`config.mk`:
```
export PLATFORM = ihp-sg13g2
export DESIGN_NAME = alu_reg_loader
export DESIGN_NICKNAME = d
export VERILOG_FILES = /design/src/rtl/alu_reg_loader.sv
export SDC_FILE = /design/constraint.sdc
export NUM_CORES = 1
export LEC_CHECK = 0
export CAP_MARGIN = 20
export CORE_AREA = 18 18 151 154
export CTS_CLUSTER_SIZE = 6
export DETAILED_ROUTE_END_ITERATION = 16
export DIE_AREA = 0 0 169 172
export DONT_BUFFER_PORTS = 1
export GPL_TIMING_DRIVEN = 0
export PLACE_DENSITY = 0.83
export SLEW_MARGIN = 20
export SYNTH_ARGS = -nofsm -noshare
export SYNTH_HDL_FRONTEND = slang
export SYNTH_SLANG_ARGS = --single-unit
```
`constraint.sdc`:
```
create_clock -name clk -period 2.2 [get_ports clk]
set_clock_uncertainty 0.15 [all_clocks]
set_input_delay 0.33 -clock clk [delete_from_list [all_inputs] [get_ports clk]]
set_output_delay 0.33 -clock clk [all_outputs]
set_load 0.02 [all_outputs]
```
`src/rtl/alu_reg_loader.sv`:
```
// alu_reg_loader: buffers parallel register-write requests in a FIFO and
// sends each as a 22-bit serial frame {sel, data, parity} to the ALU reg port.
//
// Ports:
//   clk, n_rst              clock, async active-low reset
//   i_valid/o_ready         request handshake (accepted when both high)
//   i_reg_sel, i_data       5-bit target register, 16-bit value
//   o_reg_io                serial data bit (0 when enable is low)
//   o_reg_io_enable         frame-active qualifier
//   o_busy                  FSM active or FIFO non-empty
//   o_done                  one-cycle pulse after each completed frame
module alu_reg_loader #(
  parameter int FIFO_DEPTH = 4,
  parameter int BIT_DIV    = 1
) (
  input  logic        clk,
  input  logic        n_rst,
  input  logic        i_valid,
  output logic        o_ready,
  input  logic [4:0]  i_reg_sel,
  input  logic [15:0] i_data,
  output logic        o_reg_io,
  output logic        o_reg_io_enable,
  output logic        o_busy,
  output logic        o_done
);

  localparam int AW = (FIFO_DEPTH > 1) ? $clog2(FIFO_DEPTH) : 1;
  localparam int CW = AW + 1;
  localparam int DW = (BIT_DIV > 1) ? $clog2(BIT_DIV) : 1;

  typedef enum logic [1:0] {
    IDLE  = 2'd0,
    SHIFT = 2'd1,
    GAP   = 2'd2
  } state_t;

  state_t state, state_n;

  logic [20:0]   mem [FIFO_DEPTH];
  logic [AW-1:0] wr_ptr, rd_ptr;
  logic [CW-1:0] count;
  logic          push, pop, empty;
  logic [20:0]   head;

  logic [21:0]   shreg;
  logic [4:0]    bit_cnt;
  logic [DW-1:0] div_cnt;
  logic          div_tc;
  logic          last_bit;
  logic          done_n;

  assign empty   = (count == '0);
  assign o_ready = (count != CW'(FIFO_DEPTH));
  assign push    = i_valid && o_ready;
  assign pop     = (state == IDLE) && !empty;
  assign head    = mem[rd_ptr];
  assign o_busy  = (state != IDLE) || !empty;

  // With BIT_DIV=1 the divider never leaves 0, so every cycle is terminal.
  assign div_tc   = (div_cnt == DW'(BIT_DIV - 1));
  assign last_bit = (bit_cnt == 5'd21);

  always_ff @(posedge clk) begin
    if (push) mem[wr_ptr] <= {i_reg_sel, i_data};
  end

  always_ff @(posedge clk or negedge n_rst) begin
    if (!n_rst) begin
      wr_ptr <= '0;
      rd_ptr <= '0;
      count  <= '0;
    end else begin
      if (push) wr_ptr <= wr_ptr + 1'b1;
      if (pop)  rd_ptr <= rd_ptr + 1'b1;
      unique case ({push, pop})
        2'b10:   count <= count + 1'b1;
        2'b01:   count <= count - 1'b1;
        default: count <= count;
      endcase
    end
  end

  always_comb begin
    state_n = state;
    done_n  = 1'b0;
    unique case (state)
      IDLE: begin
        if (!empty) state_n = SHIFT;
      end
      SHIFT: begin
        if (div_tc && last_bit) state_n = GAP;
      end
      GAP: begin
        done_n = (div_cnt == '0);
        if (div_tc) state_n = IDLE;
      end
      default: state_n = IDLE;
    endcase
  end

  always_ff @(posedge clk or negedge n_rst) begin
    if (!n_rst) state <= IDLE;
    else        state <= state_n;
  end

  always_ff @(posedge clk or negedge n_rst) begin
    if (!n_rst) begin
      shreg   <= '0;
      bit_cnt <= '0;
      div_cnt <= '0;
    end else begin
      unique case (state)
        IDLE: begin
          if (pop) begin
            shreg   <= {head, ^head};
            bit_cnt <= '0;
            div_cnt <= '0;
          end
        end
        SHIFT: begin
          if (div_tc) begin
            div_cnt <= '0;
            shreg   <= {shreg[20:0], 1'b0};
            bit_cnt <= last_bit ? 5'd0 : bit_cnt + 5'd1;
          end else begin
            div_cnt <= div_cnt + 1'b1;
          end
        end
        GAP: begin
          div_cnt <= div_tc ? '0 : div_cnt + 1'b1;
        end
        default: begin
          div_cnt <= '0;
          bit_cnt <= '0;
        end
      endcase
    end
  end

  // Outputs lag the FSM by one cycle so they come straight from flops.
  always_ff @(posedge clk or negedge n_rst) begin
    if (!n_rst) begin
      o_reg_io        <= 1'b0;
      o_reg_io_enable <= 1'b0;
      o_done          <= 1'b0;
    end else begin
      o_reg_io_enable <= (state == SHIFT);
      o_reg_io        <= (state == SHIFT) && shreg[21];
      o_done          <= done_n;
    end
  end

endmodule

```
==> results of run 1 <==
==> registers in the layout, summed over array words and instances (netlist names) <==
signal and cells:
bit_cnt 5, count 3, mem 84, o_done 1, o_reg_io 1, o_reg_io_enable 1, rd_ptr 2, shreg 22
state 2, wr_ptr 2
==> how the worst max path moves through the flow <==
stage                    from    endpoint  slack, ps  cells past startpoint
global route         count[0]  mem[1][18]        120                     11
finish              rd_ptr[0]    shreg[0]        250                     10
global placement     count[0]   mem[1][0]        540                     10
floorplan           rd_ptr[0]    shreg[0]        690                      9
detailed placement  rd_ptr[0]    shreg[0]         70                     10
CTS                 rd_ptr[0]    shreg[0]         60                     10
==> worst max-delay path: stages, from the launching register on <==
cell and delay, ps:
dfrbpq_1 220, buf_16 100, buf_16 70, buf_2 210, mux4_1 350, xnor2_1 120
xnor2_1 140, xnor2_1 130, xnor2_1 120, xnor2_1 110, a21o_1 120
==> through the flow <==
step / util / total power, mW
6_report: 0.7083 / 10.12
2_1_floorplan: - / 7.614
4_1_cts: 0.7056 / 10.13
3_5_place_dp: 0.6337 / 8.338
5_1_grt: 0.7083 / 10.65
3_3_place_gp: 0.6251 / 8.102
==> final cells by class <==
type | count | area share
flip-flops and latches | 123 | 0.4854
multi-input cells | 267 | 0.3153
clock buffers | 49 | 0.06899
tie cells | 84 | 0.04911
repair buffers | 50 | 0.04633
plain buffers | 30 | 0.03142
clock inverters | 5 | 0.002192
inverters | 3 | 0.001315
==> metal layers <==
metal,up-vias,global-route usage
Metal5,-,0
Metal4,0,0
Metal3,68,0.1206
Metal2,1694,0.2377
Metal1,1902,-
==> cell families (layout without fill, tap and decap cells) <==
| family | Yosys count | after routing | synth area share |
|---|---|---|---|
| and+or+nand+nor | 81 | 81 | 0.06467 |
| AOI/OAI and AO/OA | 49 | 49 | 0.04364 |
| buffers and inverters | 33 | 137 | 0.03926 |
| xor gates and xnor gates | 31 | 31 | 0.04346 |
| muxes | 106 | 106 | 0.2263 |
| DFF | 123 | 123 | 0.5820 |
| other | 1 | 84 | 0.0007010 |
==> power breakdown <==
| group | internal, mW | switching (mW) |
|---|---|---|
| clock | 1.08 | 0.658 |
| combinational | 2.06 | 1.39 |
| sequential | 4.52 | 0.406 |
| total | 7.67 | 2.46 |
==> what timing repair did <==
item / CTS / global route
resized for setup: 0 / 2
hold buffers: 23 / 0
endpoints found under the setup margin: 0 / 1
endpoints found under the hold margin: 126 / 0
==> cells in the final DEF, fill, tap and decap left out, types with 12 or more instances in the layout <==
master	synthesis	layout
buf_8	2	18
buf_2	10	12
a21oi_1	44	44
nor2_1	30	30
tiehi	1	84
dfrbpq_1	123	123
nor2b_1	25	25
buf_4	1	34
xnor2_1	25	25
mux4_1	21	21
mux2_1	85	85
dlygate4sd3_1	0	23
buf_1	14	39
==> impl_metrics.tcl, run 1 <==
set metrics [dict create \
    routed-wl-metal4_microns 394 \
    clk_path_buf_depth 3 \
    slew_headroom 0.8502 \
    wl_per_cell_microns 28.88 \
    setup_viol 0 \
    yosysTopAreaCellShare 0.5820 \
    p_leak_nw 419.9 \
    grt_setup_unrepaired "false" \
    die_w_microns 169 \
    dr.max_layer_used "Metal4" \
    outcome "complete, but fails checks" \
    hold_depth 3 \
    clkLatencyLatePin_ps 420 \
    dpl.hpwl_mm 12.19 \
    vias 3664 \
    drcViolationCount 0 \
    ios 29 \
    cts.sinks 123 \
    arrival_ps 2100 \
    io_buffers 0 \
    drv_cap 0 \
    syn_avg_cell_area_sq_um 24.42 \
    pre_cts_ws_ps 67.30 \
    violations "max-fanout violations" \
    nWellTaps 0 \
    antenna_found_initial 0 \
    htree_levels 5 \
    dr.pass1.iters 4 \
    initial_utilization 0.5907 \
    fin_crit_sh 0.8850 \
    synth_common_cells "123 x dfrbpq_1, 85 x mux2_1, 44 x a21oi_1" \
    reg2reg_depth 10 \
    drt-total-wl_mm 17.65 \
    yosysMostFrequentCell "dfrbpq_1" \
    final_cells 611 \
    avgViaCountPerCell 5.997 \
    coreArea_sq_mm 0.01753 \
    hold_end "count[2]" \
    dieArea_sq_mm 0.02907 \
    ys.flop_type "dfrbpq_1" \
    drv_fanout 1 \
    die_h_microns 172 \
    area_growth_pct 19.91 \
    worst_pin_slew_ps 375.6 \
    ys_types 26 \
    min-delay-start "i_valid" \
    drtAntennaViolNets 0 \
    ys_top_cells_by_area "dfrbpq_1 58%, mux2_1 15%, mux4_1 7.7%" \
    hold_viol 0 \
    numCtsBuffers 49 \
    r2r_end "shreg[0]" \
    clk_pin_slew_worst_paths_ps 40 \
    finalInstanceArea_sq_mm 0.01241 \
    tritoncts "done" \
    synth_warnings 1 \
    ys_seq_elements 123 \
    crit_path_end_kind "flop" \
    grt_pass1_vias 3972 \
    slew_viol_final 0 \
    setup_ws_ps 253.0 \
    synth_area_sq_mm 0.01035 \
    r2r_setup_slack_ps 250 \
    dr_wl_metal3_mm 7.114 \
    drt-metal2-wl_mm 10.14 \
    place_area_sq_mm 0.01111 \
    path_max_fanout 8 \
    fin_tns_setup_ps 0 \
    seq_area_sq_mm 0.006026 \
    fmax_ghz 0.5136 \
    synth_largest_area_cell "dfrbpq_1" \
    track_usage 0.08569 \
    grt_pass1_wl_mm 27.73 \
    row_count 35 \
    globalRouteOverflowTotal 0 \
    antenna_cells 0 \
    drive_gt1_frac 0.1097 \
    finalCriticalPeriod_ps 1947 \
    drt_iter0_drc 199 \
    yosysSeqAreaShare 0.5820 \
    nFillCells 709 \
    cp-start-kind "flop" \
    clockRootBuffer "buf_4" \
    multiInputGateArea_sq_mm 0.003914 \
    dpl.cell_count 528 \
    timing.rr.start "rd_ptr[0]" \
    gp_congestion 0.4616 \
    synthCells 424 \
    ir_worst_vdd_uv 17600 \
    post-cts-setup-buffers 0 \
    grt_max_degree 40 \
    layout.nets 632 \
    cp.required_ps 2350 \
    pwr_density_cell_mw_per_mm2 815.6 \
    holdCritPathClass "primary input to flop" \
    path_class "flop to flop" \
    hold_ws_ps 26.13 \
]
Note: power is estimated with default switching activity, not from simulation.
==> run 2, diff against run 1 <==
Settings changed: ABC_AREA set to 1, CORE_AREA 18 18 151 154 to 18 18 158 161, DIE_AREA 0 0 169 172 to 0 0 176 179.
Clock period 2.2 ns to 2.4 ns, I/O delays scaled along.
==> run 2 against run 1 <==
Against the previous run:
- sequential power fell by 11%
- via count rose by 53%
- critical path depth rose by 4
- area after synthesis rose by 12%
- the flow still finishes with violations (max-fanout violations)
- largest cell class unchanged
- global-route usage rose by 2.3 points
- routed wire length rose by 39%
- critical endpoint unchanged
- first-iteration DRC count rose by 140%
==> impl_metrics.tcl, run 2 <==
set metrics [dict create \
    drv_cap 0 \
    cp.required_ps 2490 \
    hold_end "mem[2][1]" \
    dieArea_sq_mm 0.03150 \
    path_max_fanout 8 \
    synth_area_sq_mm 0.01157 \
    setup_viol 0 \
    clk_pin_slew_worst_paths_ps 20 \
    layout.nets 937 \
    dpl.hpwl_mm 17.32 \
    nWellTaps 0 \
    path_class "flop to flop" \
    initial_utilization 0.5922 \
    cp-start-kind "flop" \
    htree_levels 5 \
    timing.rr.start "rd_ptr[1]" \
    top_register "mem" \
    startpoint "rd_ptr[1]" \
    ir_worst_vdd_uv 14130 \
    r2r_setup_slack_ps 190 \
    drt_iter0_drc 476 \
    pwr_density_cell_mw_per_mm2 784.6 \
    cts.sinks 123 \
    yosysTopAreaCellShare 0.5209 \
    antenna_cells 0 \
    r2r_end "shreg[0]" \
    numCtsBuffers 49 \
    ys_seq_elements 123 \
    track_usage 0.1083 \
    synth_warnings 1 \
    io_buffers 0 \
    ios 29 \
    largestRegisters "mem x84, shreg x22, bit_cnt x5" \
    ys_types 30 \
    die_h_microns 179 \
    mostFrequentLayoutCells "205 x nand2_1, 125 x o21ai_1, 123 x dfrbpq_1, 84 x tiehi, 61 x inv_1" \
    finalInstanceArea_sq_mm 0.01411 \
    hold_depth 2 \
    power.total_mw 11.07 \
    vias 5608 \
    syn_avg_cell_area_sq_um 15.85 \
    worst_pin_slew_ps 315.5 \
    grt_setup_unrepaired "false" \
    globalRouteOverflowTotal 0 \
    die_w_microns 176 \
    final_common_cell "nand2_1" \
    synth_common_cells "205 x nand2_1, 125 x o21ai_1, 123 x dfrbpq_1" \
    post-cts-setup-buffers 0 \
    grt_pass1_wl_mm 38.29 \
    violations "max-fanout violations" \
    synth_largest_area_cell "dfrbpq_1" \
    clkLatencyLatePin_ps 370 \
    grt_max_degree 40 \
    routed-wl-metal4_mm 1.498 \
    fin_tns_setup_ps 0 \
    crit_path_end_kind "flop" \
    drtAntennaViolNets 0 \
    holdCritPathClass "primary input to flop" \
    place_area_sq_mm 0.01244 \
    arrival_ps 2310 \
    yosysSeqAreaShare 0.5209 \
    min-delay-start "i_data[1]" \
    dr.pass1.iters 5 \
    tritoncts "done" \
    largest_reg_flops 84 \
    holdBufCountCts 4 \
    drcViolationCount 0 \
    drv_fanout 1 \
    row_count 37 \
    drive_gt1_frac 0.1255 \
    drt-total-wl_mm 24.50 \
    p_leak_nw 453.4 \
    coreArea_sq_mm 0.01954 \
    gp_congestion 0.4626 \
    antenna_found_initial 0 \
    finalCriticalPeriod_ps 2212 \
    outcome "complete, but fails checks" \
    reg2reg_depth 14 \
    dr_wl_metal3_mm 10.25 \
    post_cts_resized 0 \
    clockRootBuffer "buf_8" \
    synthCells 730 \
    hold_viol 0 \
    ys.flop_type "dfrbpq_1" \
    drt-metal2-wl_mm 12.73 \
    wl_per_cell_microns 26.74 \
    slew_viol_final 0 \
    avgViaCountPerCell 6.122 \
    ys_top_cells_by_area "dfrbpq_1 52%, nand2_1 13%, o21ai_1 9.8%" \
    fin_crit_sh 0.9218 \
    grt_pass1_vias 5526 \
    clk_path_buf_depth 3 \
    area_growth_pct 21.99 \
    slew_headroom 0.8742 \
    yosysMostFrequentCell "nand2_1" \
    fmax_ghz 0.4520 \
]
run 2: metrics by stage:
step | util | hold slack (ps) | worst slack, ps | cells
final | 0.7224 | 16.97 | 187.7 | 916
after global routing | 0.7224 | 1.080 | 49.79 | 916
after CTS | 0.7185 | 0.2662 | 220.2 | 908
after detailed placement | 0.6368 | 131.5 | 248.5 | 850
after global placement | 0.6230 | 127.9 | 763.2 | 813
after floorplan | - | 106.2 | 972.5 | 813
run 2: final cells by class:
class / count / area (sq um)
inverters: 59 / 368.3
repair buffers: 49 / 410.1
clock inverters: 5 / 27.22
plain buffers: 42 / 718.5
fillers: 853 / 5423
flip-flops and latches: 123 / 6026
clock buffers: 49 / 1504
multi-input cells: 505 / 4449
tie cells: 84 / 609.6
run 2: logic make-up (layout without fill, tap and decap cells):
kind of cell,Yosys count,in the layout,synth area share
AO/OA/AOI/OAI,173,173,0.1424
XOR/XNOR,26,26,0.03262
buffers and inverters,101,204,0.09395
flip-flops,123,123,0.5209
multiplexers,1,1,0.001568
other,1,84,0.0006274
AND/OR/NAND/NOR,305,305,0.2080
run 2: critical path, cell delays in order, from the launching register on:
cell      delay, ps
dfrbpq_1        180
buf_8            80
buf_1           260
buf_4           200
buf_1           200
nand3_1         170
nand2_1         160
xor2_1          190
xor2_1          150
nand2_2          80
nand2_2          50
xnor2_1          90
nand2_1          60
nand3_1          40
nand2_1          40
run 2: worst max path at each step:
stage | endpoint | slack, ps | cells past startpoint
finish | shreg[0] | 190 | 14
global route | shreg[0] | 50 | 17
CTS | shreg[0] | 220 | 15
detailed placement | shreg[0] | 250 | 15
global placement | mem[1][5] | 760 | 9
floorplan | shreg[0] | 970 | 12
run 2: layer usage:
layer	part of all wire	GRT usage
Metal3	0.42	0.1572
Metal2	0.52	0.2874
Metal5	0.00082	0
Metal4	0.061	0.006013
run 2: power by group:
| part | switching, mW | internal [mW] | total, mW |
|---|---|---|---|
| clock | 0.785 | 1.98 | 2.76 |
| sequential | 0.327 | 4.07 | 4.40 |
| combinational | 2.32 | 1.59 | 3.91 |
==> run 3, diff against run 2 <==
--- a/config.mk
+++ b/config.mk
@@ -15,4 +15,5 @@
 export GPL_TIMING_DRIVEN = 0
 export PLACE_DENSITY = 0.83
+export SKIP_CTS_REPAIR_TIMING = 1
 export SLEW_MARGIN = 20
 export SYNTH_ARGS = -nofsm -noshare
==> constraint.sdc (replaced) <==
create_clock -name clk -period 2.4 [get_ports clk]
set_clock_uncertainty 0.15 [all_clocks]
set_input_delay 0.24 -clock clk [delete_from_list [all_inputs] [get_ports clk]]
set_output_delay 0.24 -clock clk [all_outputs]
set_load 0.02 [all_outputs]
==> run 3 against run 2 <==
Against the previous run:
- the flow still finishes with violations (max-fanout violations)
- die area did not move
- sequential share of layout area decreased by 0.83 points
- final area is 2.0% higher
- power is 0.29% higher
- fmax is 0.11% lower
- routed wire length up 1.3%
- via count increased by 0.96%
- clock power barely moved
- sequential cell count stayed put
- cell count grew 1.3%
==> impl_metrics.tcl, run 3 (same netlist as run 2, synthesis figures left out) <==
set metrics [dict create \
    initial_utilization 0.5922 \
    ir_worst_vdd_uv 11870 \
    row_count 37 \
    cts.sinks 123 \
    dpl.hpwl_mm 17.32 \
    utilization 0.7367 \
    io_buffers 0 \
    power.share.sequential 0.396 \
    final_cells 928 \
    hold_end "o_reg_io" \
    worst_pin_slew_ps 321.3 \
    setup_viol 0 \
    arrival_ps 2310 \
    p_leak_nw 446.3 \
    clockRootBuffer "buf_8" \
    nWellTaps 0 \
    fin_tns_setup_ps 0 \
    antenna_cells 0 \
    die_h_microns 179 \
    outcome "complete, but fails checks" \
    drcViolationCount 0 \
    pwr_density_cell_mw_per_mm2 771.6 \
    p_sw_mw 3.447 \
    hold_ws_ps 122.4 \
    crit_path_end_kind "flop" \
    grt_pass1_vias 5514 \
    top_register "mem" \
    path_class "flop to flop" \
    violations "max-fanout violations" \
    holdCritPathClass "flop to flop" \
    switching_share 0.3104 \
    area_growth_pct 24.40 \
    drive_gt1_frac 0.1250 \
    layout.nets 949 \
    antenna_found_initial 0 \
    drtAntennaViolNets 0 \
    globalRouteOverflowTotal 0 \
    slew_headroom 0.8719 \
    wl_per_cell_microns 26.73 \
    die_w_microns 176 \
    clk_path_buf_depth 3 \
    r2r_end "shreg[0]" \
    tritoncts "done" \
    min-delay-start "shreg[21]" \
    grt_max_degree 40 \
    grt_pass1_wl_mm 38.18 \
    dpl.cell_count 850 \
    dr.pass1.iters 5 \
    clk_pin_slew_worst_paths_ps 20 \
    drt_iter0_drc 452 \
    hold_viol 0 \
    mostFrequentLayoutCells "205 x nand2_1, 125 x o21ai_1, 123 x dfrbpq_1, 84 x tiehi, 61 x inv_1" \
    dieArea_sq_mm 0.03150 \
    htree_levels 5 \
    gp_congestion 0.4626 \
    fin_crit_sh 0.9228 \
    finalInstanceArea_sq_mm 0.01439 \
    cp.required_ps 2490 \
    largest_reg_flops 84 \
    hold_depth 2 \
    timing.rr.start "rd_ptr[0]" \
    setup_ws_ps 185.2 \
    cp-start-kind "flop" \
    clkLatencyLatePin_ps 370 \
    fmax_ghz 0.4515 \
    power.total_mw 11.11 \
    final_common_cell "nand2_1" \
    pre_cts_ws_ps 248.5 \
    drv_cap 0 \
    track_usage 0.1081 \
    p_comb_frac 0.355 \
    coreArea_sq_mm 0.01954 \
    grt_setup_unrepaired "false" \
    slew_viol_final 0 \
    largestRegisters "mem x84, shreg x22, bit_cnt x5" \
    numCtsBuffers 49 \
    avgViaCountPerCell 6.101 \
    drt-total-wl_mm 24.81 \
    path_max_fanout 8 \
    drv_fanout 2 \
    p_clk_frac 0.249 \
    ios 29 \
    finalCriticalPeriod_ps 2215 \
    vias 5662 \
    cell_internal_pwr_mw 7.658 \
    reg2reg_depth 15 \
    place_area_sq_mm 0.01244 \
    r2r_setup_slack_ps 190 \
]
[run 3: layout make-up]
type	count	area, sq um
plain buffers	42	718.5
multi-input cells	505	4449
inverters	59	368.3
clock inverters	5	27.22
repair buffers	61	689.5
fillers	818	5144
clock buffers	49	1504
tie cells	84	609.6
flip-flops and latches	123	6026
[run 3: how the worst max path moves through the flow]
stage	endpoint	start
after global placement	mem[1][5]	count[0]
after global routing	shreg[0]	rd_ptr[0]
after floorplan	shreg[0]	rd_ptr[0]
final	shreg[0]	rd_ptr[0]
after CTS	shreg[0]	rd_ptr[0]
after detailed placement	shreg[0]	rd_ptr[0]
[run 3: power by group through the flow]
stage          registers, mW  logic (mW)  clock network, mW
2_1_floorplan           4.31        2.87                  0
3_3_place_gp            4.37        3.48                  0
3_5_place_dp            4.40        3.76                  0
4_1_cts                 4.40        3.83               2.77
5_1_grt                 4.46        4.32               2.88
6_report                4.40        3.94               2.76
[run 3: layer usage]
metal / vias up / global-route usage / wire [microns]
Metal5: - / 0 / 23
Metal4: 4 / 0.005573 / 1762
Metal3: 260 / 0.1564 / 10220
Metal2: 2621 / 0.2879 / 12800
Metal1: 2777 / - / -
[run 3: worst max-delay path, cell delays in order, from the launching register on]
cell	delay (ps)
dfrbpq_1	210
buf_16	110
buf_16	70
buf_1	240
buf_16	150
buf_1	180
a21oi_1	130
o21ai_1	90
nand2_2	110
xnor2_1	140
xor2_1	190
nand3_1	110
nand2_1	60
nand2_1	60
nand3_1	50
nand2_1	40
